[config.mk]
export PLATFORM = ihp-sg13g2
export DESIGN_NAME = nrisc_pc_unit
export DESIGN_NICKNAME = d
export VERILOG_FILES = /design/src/rtl/nrisc_pc_unit.sv
export SDC_FILE = /design/constraint.sdc
export NUM_CORES = 1
export LEC_CHECK = 0
export BUFFER_PORTS_ARGS = -buffer_cell sg13g2_buf_2
export CAP_MARGIN = 30
export CORE_ASPECT_RATIO = 0.75
export CORE_MARGIN = 20
export CORE_UTILIZATION = 53
export DETAILED_ROUTE_END_ITERATION = 16
export HOLD_SLACK_MARGIN = 0.02
export PLACE_DENSITY = 0.81
export SLEW_MARGIN = 20
export SYNTH_ARGS = -nofsm -noshare
export SYNTH_HDL_FRONTEND = slang
export SYNTH_SLANG_ARGS = --single-unit
[constraint.sdc]
create_clock -name i_clk -period 1.25 [get_ports i_clk]
set_input_delay 0.1875 -clock i_clk [delete_from_list [all_inputs] [get_ports i_clk]]
set_output_delay 0.1875 -clock i_clk [all_outputs]
set_load 0.01 [all_outputs]
[src/rtl/nrisc_pc_unit.sv]
// Program counter and next-PC sequencer for the 8-bit nRisc core.
// Owns the fetch address, the halt state and a saturating retired-instruction counter.
module nrisc_pc_unit #(
  parameter int                  PC_WIDTH     = 8,
  parameter logic [PC_WIDTH-1:0] RESET_VECTOR = '0,
  parameter int                  CNT_WIDTH    = 16
) (
  input  logic                 i_clk,
  input  logic                 i_rst_n,
  input  logic                 i_stall,
  input  logic                 i_pAND,
  input  logic [PC_WIDTH-1:0]  i_branch_target,
  input  logic                 i_jump_en,
  input  logic [PC_WIDTH-1:0]  i_jump_target,
  input  logic                 i_halt_req,
  output logic [PC_WIDTH-1:0]  o_pc,
  output logic [PC_WIDTH-1:0]  o_pc_plus1,
  output logic                 o_fetch_valid,
  output logic                 o_halted,
  output logic                 o_wrapped,
  output logic [CNT_WIDTH-1:0] o_retired
);

  typedef enum logic [1:0] {
    ST_BOOT = 2'd0,
    ST_RUN  = 2'd1,
    ST_HALT = 2'd2
  } state_t;

  state_t               r_state;
  logic [PC_WIDTH-1:0]  r_pc;
  logic                 r_fetch_valid;
  logic                 r_halted;
  logic                 r_wrapped;
  logic [CNT_WIDTH-1:0] r_retired;

  logic [PC_WIDTH-1:0]  w_pc_plus1;
  logic [CNT_WIDTH-1:0] w_retired_next;

  assign w_pc_plus1     = r_pc + PC_WIDTH'(1);
  // The counter sticks at all-ones instead of rolling over.
  assign w_retired_next = (&r_retired) ? r_retired : r_retired + CNT_WIDTH'(1);

  always_ff @(posedge i_clk) begin
    if (!i_rst_n) begin
      r_state       <= ST_BOOT;
      r_pc          <= RESET_VECTOR;
      r_fetch_valid <= 1'b0;
      r_halted      <= 1'b0;
      r_wrapped     <= 1'b0;
      r_retired     <= '0;
    end else begin
      case (r_state)
        ST_BOOT: begin
          r_state       <= ST_RUN;
          r_fetch_valid <= 1'b1;
        end
        ST_RUN: begin
          if (!i_stall) begin
            r_retired <= w_retired_next;
            if (i_halt_req) begin
              r_state       <= ST_HALT;
              r_halted      <= 1'b1;
              r_fetch_valid <= 1'b0;
            end else if (i_jump_en) begin
              r_pc <= i_jump_target;
            end else if (i_pAND) begin
              r_pc <= i_branch_target;
            end else begin
              // Only a sequential step off all-ones counts as a wrap.
              r_pc <= w_pc_plus1;
              if (&r_pc) r_wrapped <= 1'b1;
            end
          end
        end
        ST_HALT: begin
          r_state <= ST_HALT;
        end
        default: begin
          r_state       <= ST_BOOT;
          r_fetch_valid <= 1'b0;
          r_halted      <= 1'b0;
        end
      endcase
    end
  end

  assign o_pc          = r_pc;
  assign o_pc_plus1    = w_pc_plus1;
  assign o_fetch_valid = r_fetch_valid;
  assign o_halted      = r_halted;
  assign o_wrapped     = r_wrapped;
  assign o_retired     = r_retired;

endmodule

== After elaboration in Yosys (flattened, before gate mapping) ==
Index checks and enable logic that the tools add are counted.

* Add/subtract/negate cells: 2
* Equality and inequality tests: 4
* Mux-type cells: 11
* Bitwise operators: 7
* Reductions and logical operators: 9

{| class="wikitable"
|+ Operators by type and width
! cell !! number
|-
| 16-bit by 1-bit adder with 16-bit output, second input constant || 1
|-
| 8-bit 2-to-1 mux || 2
|-
| 16-bit AND reduction || 1
|-
| 13-bit AND reduction || 1
|-
| 3-bit AND reduction || 4
|-
| 8-bit by 1-bit adder with 8-bit output, second input constant || 1
|-
| 1-bit inverter || 7
|-
| 2-bit case mux with 3 select lines || 1
|-
| 1-bit 2-to-1 mux || 4
|-
| 2-bit 2-to-1 mux || 2
|-
| 2-bit != test, second input constant || 2
|-
| 1-bit case mux with 3 select lines || 1
|-
| 2-bit by 1-bit equality test with 1-bit output, second input constant || 1
|-
| 2-bit equality test, second input constant || 1
|-
| 2-bit zero test || 1
|-
| 1-bit case mux with 2 select lines || 1
|-
| 2-bit AND reduction || 1
|-
| 2-bit OR reduction || 1
|}

* Bits in registers: 29
* Input bits: 22

== Longest topological paths before layout ==
Gate-level depths: netlist (run 1).

* Depth in word-level cells: 4
* Mapped depth: 6

== Worst setup path after synthesis (run 1) ==
Ideal clock, no wire load.

* Kind: register to register
* From: register r_retired[7], in the netlist o_retired[7]
* To: register r_retired[12], in the netlist o_retired[12]
* Arrival time: 1.050 ns
* Required time: 1.128 ns
* Slack: 0.079 ns
* Stages on the path, launching flop included: 5
* Buffers on the path: 0
* Cells stage by stage: dfrbpq_1 nand4_1 nor4_2 and4_1 mux2_1

* Longest elaborated chain between the ends: 3
* Elaborated cells between the ends (all ways): 4
* Those cells by class: add/sub: 1; bitwise: 1; reduce/logical: 2

{| class="wikitable"
|+ RTL lines
! item !! RTL line !! text
|-
| start, declared || 35 || <nowiki>logic [CNT_WIDTH-1:0] r_retired;</nowiki>
|-
| start signal, assigned || 60 || <nowiki>r_retired <= w_retired_next;</nowiki>
|-
| branches (longest 3 deep; another with 16-bit by 1-bit adder with 16-bit output) || n/a ||
|}

Parallel ways; which one is timed is not known.
A chain may end at the register's enable or synchronous reset.

== Final worst setup path (run 1) ==
* From: register r_state[0]
* To: register r_retired[9], in the netlist o_retired[9]

* Longest elaborated chain between the ends: 2

{| class="wikitable"
|+ RTL lines
! item !! RTL line !! text
|-
| start, declared || 30 || <nowiki>state_t r_state;</nowiki>
|-
| start signal, assigned || 46 || <nowiki>r_state <= ST_BOOT;</nowiki>
|-
| start signal, assigned || 55 || <nowiki>r_state <= ST_RUN;</nowiki>
|-
| start signal, assigned || 62 || <nowiki>r_state <= ST_HALT;</nowiki>
|-
| 2-bit by 1-bit equality test with 1-bit output || 53 || <nowiki>case (r_state)</nowiki>
|-
| 3-bit AND reduction (no source line) || n/a ||
|}

Every way passes these cells.

==> results of run 1 <==
## registers in the layout, indices dropped and copies added (netlist names)
name and count:
o_retired 16, o_pc 8, r_state 2, o_fetch_valid 1, o_halted 1, o_wrapped 1
## repair_timing
item                       CTS  global route
setup endpoints to repair    3            10
pin swaps                    1             2
gates resized for setup      2             6
setup buffers                2             7
## layer usage
| metal | global-route usage (%) | wire [um] | vias up |
|---|---|---|---|
| Metal1 | - | - | 987 |
| Metal2 | 20.0 | 3980 | 831 |
| Metal3 | 11.6 | 3150 | 52 |
| Metal4 | 0 | 226 | 2 |
| Metal5 | 0 | 23 | - |
## cell families (layout without fill, tap and decap cells)
family / count (synthesis) / after routing / synth area share [%]
and+or+nand+nor: 94 / 94 / 28.7
xor gates and xnor gates: 7 / 7 / 3.16
AOI/OAI and AO/OA: 51 / 51 / 15.6
DFF: 29 / 29 / 44.2
buffers and inverters: 25 / 115 / 4.80
muxes: 6 / 6 / 3.39
other: 1 / 29 / 0.226
## synth_stat cells (2+ instances only)
master / n
nor2_1: 14
a221oi_1: 4
xnor2_1: 5
and4_1: 4
a21oi_1: 23
a22oi_1: 3
nand2_1: 14
or2_1: 5
nor3_1: 9
nand4_1: 6
a21o_1: 3
inv_1: 15
nand2b_1: 3
nor4_2: 2
nor4_1: 6
mux2_1: 6
xor2_1: 2
o21ai_1: 18
dfrbpq_1: 29
buf_1: 10
nor2b_1: 3
nand3_1: 8
or4_1: 2
or3_1: 2
and2_1: 9
and3_1: 4
## final timing paths
| path | start | to | slack (ns) | depth (start not counted) |
|---|---|---|---|---|
| max | r_state[0] | o_retired[9] | 0.06 | 4 |
| min reg2reg | o_wrapped | o_wrapped | 0.29 | 2 |
| max reg2reg | r_state[0] | o_retired[9] | 0.06 | 4 |
| min | i_rst_n | o_retired[10] | 0.16 | 2 |
## final cells by class
type	instances	area, um2	share of cell area, %
repair buffers	88	744	17.5
tie cells	29	210	4.95
multi-input cells	158	1640	38.6
inverters	15	81.6	1.92
clock buffers	9	131	3.07
flip-flops and latches	29	1430	33.6
clock inverters	3	16.3	0.384
## metrics by stage
step | power [mW] | instance area, um2
global route | 2.03 | 4250
floorplan | 1.39 | 3420
global placement | 1.45 | 4020
detailed placement | 1.46 | 4020
CTS | 1.96 | 4190
finish | 1.95 | 4250
## report_power, final
group          internal [mW]  switching (mW)
clock network          0.270           0.234
registers               1.28          0.0157
logic                 0.0664          0.0859
total                   1.62           0.335
## cell usage in the layout, fill, tap and decap left out, drive strengths merged, types with 4 or more instances in the layout
cell type  instances
nor4               8
or2                5
xnor2              5
tiehi             29
a21oi             23
inv               18
dfrbpq            29
o21ai             18
buf               97
nor3              10
mux2               6
and3               4
nand3              8
and2               9
nand4              6
a221oi             4
and4               4
nor2              14
nand2             14
==> metrics.cfg, run 1 <==
[run_status]
status=finished, final reports clean

[synth]
synth_top_area_share_pct=44.2
synth.top_cells.by_area=dfrbpq_1, a21oi_1, o21ai_1
netlist_area_mm2=0.00322
yosys_most_used_dff=dfrbpq_1
netlist_instances=213
seq_area_frac_synth_pct=44.2
synth_warnings=1
synth.distinct_cells=30
synth_top_cell_by_area=dfrbpq_1
avgSynthCellArea_um2=15.1
ys_ff_latch=29

[sta]
post-route-worst-setup-slack_ns=0.0603
hold_viol=0
setup_viol=0
max_freq_mhz=841
slew_viol_final=0
period_share_pct=95.2
fin_setup_tns_ns=0
clock_skew_ns=0.00656
max-slew-margin-rel_pct=86.6
whs_ns=0.164
fanout_violations=0
worst_pin_slew_ns=0.337
period_minus_slack_ns=1.19

[power_and_ir_drop]
vdd_drop_max_v=0.00400
power.density_mw_per_mm2=459
p_leak_nw=111

[critical_path]
path_buf_inv=0
cp_slowest_cell=dfrbpq_1
crit_family=simple AND/OR/NAND/NOR gates
critPathRequiredTime_ns=1.35
crit_type=reg2reg
arrival_ns=1.29
cp-end-kind=flip-flop
max_stage_delay_ns=0.25
crit_chain=nand2b_2 > or4_1 > nor4_1 > mux2_1
cp_max_fo=7
crit_path_start_kind=flip-flop

[layout]
antenna_cells=0
drive_gt1_share_pct=23.9
nNetsFinal=352
post-route-util_pct=73.8
fin_cells=331
num-fill-cells=302
area_growth_pct=32.3

[drt]
ant_nets=0
avgViaCountPerCell=5.66
drc=0
vias=1872
routedWlPerCell_um=22.3
drt-initial-drc-count=101
drt-total-wl_mm=7.38
drtPass1Iterations=4

[placement]
hpwl_mm=5.86
gp_congestion=0.515
io_buffer_count=56
place_ws_ns=-0.0163
dp_cells=310

[flow_run]
drv_cap=0

[min_path]
hp-class=in2reg

[floorplanning]
io_pins=57
rows=17
start_util_pct=55.7
core_area_mm2=0.00577
nWellTaps=0
die_area_mm2=0.0140
die_h_um=107
die_w_um=130

[global_route]
grt_start_max_net_pins=9
grt_pass1_vias=1880
grt_overflow_total=0
grtUsageTotal_pct=7.54
antenna_found_initial=0
grt_pass1_wl_mm=11.6

[clocking]
cts_tree=built
cts.sinks=29
clkTransAtPathRegs_ns=0.04
ctsHoldBuffers=0
htreeDepth=3
clockRootBuffer=buf_4
clk_path_buf_depth=2
numCtsBuffers=9
insertion_delay_ns=0.22

No activity file was read; power rests on OpenSTA's default activity.
==> run 2: changes to the inputs <==
==> constraint.sdc (replaced) <==
create_clock -name i_clk -period 1.3 [get_ports i_clk]
set_input_delay 0.195 -clock i_clk [delete_from_list [all_inputs] [get_ports i_clk]]
set_output_delay 0.195 -clock i_clk [all_outputs]
set_load 0.01 [all_outputs]
==> run 2 against run 1 <==
Effect of this change:
- first-iteration DRC count down 37%
- setup slack better by 0.022 ns
- power down 3.8%
- via count down 5.0%
- sequential power down 4%
- largest power group unchanged
==> metrics.cfg, run 2 (synthesis results as in run 1) <==
[drt]
routedWlPerCell_um=21.9  ; -1.7%
drt-metal2-wl_mm=3.85  ; -3.2%
drc=0  ; unchanged
ant_nets=0  ; unchanged
drtPass1Iterations=4  ; unchanged
wl_metal4_um=127  ; -44%
wl_metal3_mm=3.05  ; -3.5%
drt-initial-drc-count=64  ; -37%
vias=1778  ; -5.0%
avgViaCountPerCell=5.54  ; -2.1%
drt-total-wl_mm=7.04  ; -4.6%

[placement]
io_buffer_count=56  ; unchanged
place_ws_ns=0.0452  ; +0.0615 ns
dp_cells=308  ; -0.65%
hpwl_mm=5.72  ; -2.3%
dpl_cell_area_mm2=0.00401  ; -0.32%
gp_congestion=0.515  ; about the same

[critical_path]
r2r_end=o_retired[7]
r2r-start=r_state[0]
cp-end-kind=output pin
cp_max_fo=7  ; unchanged
reg2reg_slack_ns=0.08  ; +0.02 ns
crit_type=reg2out
arrival_ns=1.02  ; -0.27 ns
critPathRequiredTime_ns=1.11  ; -0.24 ns
crit_path_start_kind=flip-flop
reg2regPathDepth=4  ; unchanged

[power_and_ir_drop]
p_leak_nw=115  ; +3.4%
vdd_drop_max_v=0.00342  ; -14%
power.density_mw_per_mm2=449  ; -2.2%
finalPower_mw=1.88  ; -3.8%

[global_route]
grt_pass1_vias=1868  ; -0.64%
grt_pass1_wl_mm=11.5  ; -1.3%
antenna_found_initial=0  ; unchanged
grt_overflow_total=0  ; unchanged
grtUsageTotal_pct=7.51  ; -0.030 points
grt_start_max_net_pins=9  ; unchanged

[layout]
nNetsFinal=342  ; -2.8%
register_area_mm2=0.00143  ; -0.25%
final_cell_mix=buf_2, tiehi, dfrbpq_1
antenna_cells=0  ; unchanged
multi_input_area_mm2=0.00165  ; +0.22%
largest_register_ffs=16  ; unchanged
area_growth_pct=30.1
design_area_mm2=0.00418  ; -1.7%
layout_commonest_cell=buf_2
num-fill-cells=300  ; -0.66%
drive_gt1_share_pct=23.7  ; -0.19 points
post-route-util_pct=72.5  ; -1.3 points
fin_cells=321  ; -3.0%

[min_path]
hold_path_end=o_pc[2]
whs_path_depth=3  ; +1
hold_start=i_jump_target[2]
hp-class=in2reg

[sta]
post-route-worst-setup-slack_ns=0.0818  ; +0.0215 ns
fin_setup_tns_ns=0  ; unchanged
hold_viol=0  ; unchanged
max_freq_mhz=821
period_minus_slack_ns=1.22
fanout_violations=0  ; unchanged
grt_setup_unrepaired=no
worst_pin_slew_ns=0.277  ; -0.0596 ns
clock_skew_ns=0.00682  ; +0.000258 ns
setup_viol=0  ; unchanged
whs_ns=0.205  ; +0.0408 ns
slew_viol_final=0  ; unchanged
period_share_pct=93.7
max-slew-margin-rel_pct=88.9  ; +2.4 points

[clocking]
insertion_delay_ns=0.23  ; about the same
cts_tree=built
numCtsBuffers=9  ; unchanged
clkTransAtPathRegs_ns=0.04  ; about the same
clk_path_buf_depth=2  ; unchanged
cts.sinks=29  ; unchanged
htreeDepth=3  ; unchanged
clockRootBuffer=buf_4

[flow_run]
drv_cap=0  ; unchanged

[floorplanning]
rows=17  ; unchanged
start_util_pct=55.7  ; unchanged
nWellTaps=0  ; unchanged
core_area_mm2=0.00577  ; unchanged
io_pins=57  ; unchanged
die_area_mm2=0.0140  ; unchanged
die_w_um=130  ; unchanged
die_h_um=107  ; unchanged

[run_status]
status=finished, final reports clean

run 2: layer usage:
metal | part of all wire [%] | up-vias | track usage [%]
Metal5 | 0.20 | - | 0
Metal4 | 1.8 | 2 | 0
Metal3 | 43 | 29 | 11.4
Metal2 | 55 | 780 | 20.2
Metal1 | - | 967 | -
run 2: cell type report:
class	count	share of cell area (%)
Multi-Input combinational cell	158	39.3
Sequential cell	29	34.1
Timing Repair Buffer	78	16.1
Tie cell	29	5.03
Clock buffer	9	3.12
Inverter	15	1.95
Clock inverter	3	0.390
run 2: how the worst max path moves through the flow:
stage	from	end	slack [ns]	cells after the start
after floorplan	o_retired[7]	o_retired[12]	0.13	4
after global placement	i_stall	o_retired[9]	0.11	5
after detailed placement	i_stall	o_retired[4]	0.05	6
after CTS	o_pc[1]	o_pc_plus1[6]	0.02	4
after global routing	o_pc[1]	o_pc_plus1[6]	0.003	4
final	o_pc[1]	o_pc_plus1[6]	0.08	4
run 2: power breakdown:
part / internal [mW] / switching, mW
clock: 0.259 / 0.230
combinational: 0.0615 / 0.0803
sequential: 1.23 / 0.0156
run 2: timing repair:
item,4_1_cts,5_1_grt
setup endpoints to repair,1,6
pin swaps,1,1
hold buffers,0,0
gates resized for setup,1,4
setup buffers,1,0
run 2: worst max-delay path, stage by stage, from the launching register on:
cell	delay (ns)
dfrbpq_2	0.23
and4_2	0.24
and2_1	0.12
xor2_1	0.11
buf_2	0.10
==> run 3: changes to the inputs <==
--- a/config.mk
+++ b/config.mk
@@ -8,7 +8,6 @@
 export BUFFER_PORTS_ARGS = -buffer_cell sg13g2_buf_2
 export CAP_MARGIN = 30
 export CORE_ASPECT_RATIO = 0.75
-export CORE_MARGIN = 20
 export CORE_UTILIZATION = 53
 export DETAILED_ROUTE_END_ITERATION = 16
 export HOLD_SLACK_MARGIN = 0.02
==> run 3 against run 2 <==
Effect of this change:
- utilization rose by 0.52 points
- global-route usage rose by 0.54 points
- critical path depth did not move
- combinational power barely moved
- design area rose by 0.17%
- sequential share of layout area fell by 0.10 points
- first-iteration DRC count fell by 1.6%
- sequential cell count did not move
- setup slack improved by 0.022 ns
- critical path type unchanged
- count of clock-buffer cells in the layout did not move
==> metrics.cfg, run 3 (synthesis results as in run 1) <==
[drt]
avgViaCountPerCell=5.55  ; +0.24%
ant_nets=0  ; unchanged
drtPass1Iterations=4  ; unchanged
vias=1799  ; +1.2%
routedWlPerCell_um=22.1  ; +0.78%
drc=0  ; unchanged
drt-total-wl_mm=7.16  ; +1.7%
drt-initial-drc-count=63  ; -1.6%

[layout]
area_growth_pct=30.3
largest_register_ffs=16  ; unchanged
post-route-util_pct=73.0  ; +0.52 points
final_cell_mix=buf_2, tiehi, dfrbpq_1
design_area_mm2=0.00419  ; +0.17%
antenna_cells=0  ; unchanged
num-fill-cells=279  ; -7.0%
nNetsFinal=345  ; +0.88%
layout_commonest_cell=buf_2
fin_cells=324  ; +0.93%
drive_gt1_share_pct=22.5  ; -1.1 points

[global_route]
grt_pass1_vias=1915  ; +2.5%
grt_overflow_total=0  ; unchanged
grt_use_metal2_pct=19.9  ; -0.29 points
grt_start_max_net_pins=9  ; unchanged
antenna_found_initial=0  ; unchanged
metal3_usage_pct=13.2  ; +1.8 points
metal4_usage_pct=0  ; unchanged
grtUsageTotal_pct=8.06  ; +0.54 points
grt.busiest_layer=Metal2
grt_pass1_wl_mm=11.6  ; +1.2%

[critical_path]
cp_max_fo=7  ; unchanged
crit_path_start_kind=flip-flop
arrival_ns=1.00  ; -0.02 ns
crit_type=reg2out
critPathRequiredTime_ns=1.11  ; about the same
cp-end-kind=output pin

[power_and_ir_drop]
power_frac_comb_pct=7.7  ; about the same
vdd_drop_max_v=0.00931  ; +170%
sw_frac_of_total_pct=16.9  ; -0.40 points
p_clk_share_pct=25.6  ; -0.5 points
seqPwrFrac_pct=66.7  ; +0.3 points
internal-power_mw=1.55  ; about the same
netSwitchingPower_uw=317  ; -2.8%
finalPower_mw=1.87  ; -0.48%
p_leak_nw=117  ; +1.5%
power.density_mw_per_mm2=446  ; -0.66%

[placement]
gp_congestion=0.491  ; -4.6%
dpl_cell_area_mm2=0.00402  ; +0.18%
dp_cells=309  ; +0.32%
hpwl_mm=5.80  ; +1.4%
place_ws_ns=0.0888  ; +0.0436 ns
io_buffer_count=56  ; unchanged

[sta]
clock_skew_ns=0.00507  ; -0.00175 ns
whs_ns=0.204  ; -0.000352 ns
grt_setup_unrepaired=no
hold_viol=0  ; unchanged
worst_pin_slew_ns=0.302  ; +0.0246 ns
fanout_violations=0  ; unchanged
fin_setup_tns_ns=0  ; unchanged
max-slew-margin-rel_pct=88.0  ; -0.98 points
period_share_pct=92.0  ; -1.7 points
post-route-worst-setup-slack_ns=0.103  ; +0.0217 ns
setup_viol=0  ; unchanged
period_minus_slack_ns=1.20  ; -0.0217 ns
slew_viol_final=0  ; unchanged
max_freq_mhz=836  ; +1.8%

[clocking]
clkTransAtPathRegs_ns=0.04  ; about the same
insertion_delay_ns=0.22  ; about the same
cts.sinks=29  ; unchanged
clk_path_buf_depth=2  ; unchanged
cts_tree=built
ctsHoldBuffers=0  ; unchanged
htreeDepth=3  ; unchanged
clockRootBuffer=buf_4
numCtsBuffers=9  ; unchanged

[run_status]
status=finished, final reports clean

[floorplanning]
rows=17  ; unchanged
start_util_pct=56.0  ; +0.30 points
core_area_mm2=0.00574  ; -0.53%
io_pins=57  ; unchanged
die_area_mm2=0.0128  ; -8.3%
die_w_um=125  ; -3.8%
die_h_um=102  ; -4.7%
nWellTaps=0  ; unchanged

[min_path]
hp-class=in2reg

[flow_run]
drv_cap=0  ; unchanged

[run 3: layer usage]
layer | wire length, um | part of all wire, %
Metal2 | 3850 | 54
Metal4 | 135 | 1.9
Metal3 | 3170 | 44
Metal5 | 0 | 0
[run 3: worst max-delay path, stage by stage, from the launching register on]
cell and delay [ns]:
dfrbpq_2 0.22, and4_2 0.24, and2_1 0.13, xor2_1 0.10
buf_2 0.10
[run 3: cell type report]
| class | instances | area (um2) | share of cell area, % |
|---|---|---|---|
| multi-input combinational | 158 | 1630 | 39.0 |
| clock buffer | 9 | 131 | 3.12 |
| timing repair buffer | 81 | 691 | 16.5 |
| sequential | 29 | 1420 | 34.0 |
| inverter | 15 | 81.6 | 1.95 |
| tie | 29 | 210 | 5.02 |
| clock inverter | 3 | 16.3 | 0.390 |
[run 3: what timing repair did]
item / 4_1_cts / 5_1_grt
endpoints found under the setup margin: 1 / 2
resized for setup: 1 / 2
setup buffers: 0 / 3
pin swaps: 0 / 1
[run 3: path summary, 6_finish.rpt]
| check | cells after the start | to | slack, ns | start |
|---|---|---|---|---|
| max | 4 | o_pc_plus1[6] | 0.10 | o_pc[3] |
| min | 3 | o_pc[3] | 0.20 | i_jump_target[3] |
| max reg2reg | 6 | o_pc[2] | 0.11 | r_state[0] |
| min reg2reg | 2 | o_wrapped | 0.29 | o_wrapped |
[run 3: power by group through the flow]
stage / Combinational [mW] / Sequential [mW] / Clock, mW
after floorplan: 0.0749 / 1.26 / 0
after global placement: 0.139 / 1.26 / 0
after detailed placement: 0.142 / 1.26 / 0
after CTS: 0.143 / 1.24 / 0.498
after global routing: 0.162 / 1.25 / 0.531
final: 0.144 / 1.25 / 0.479
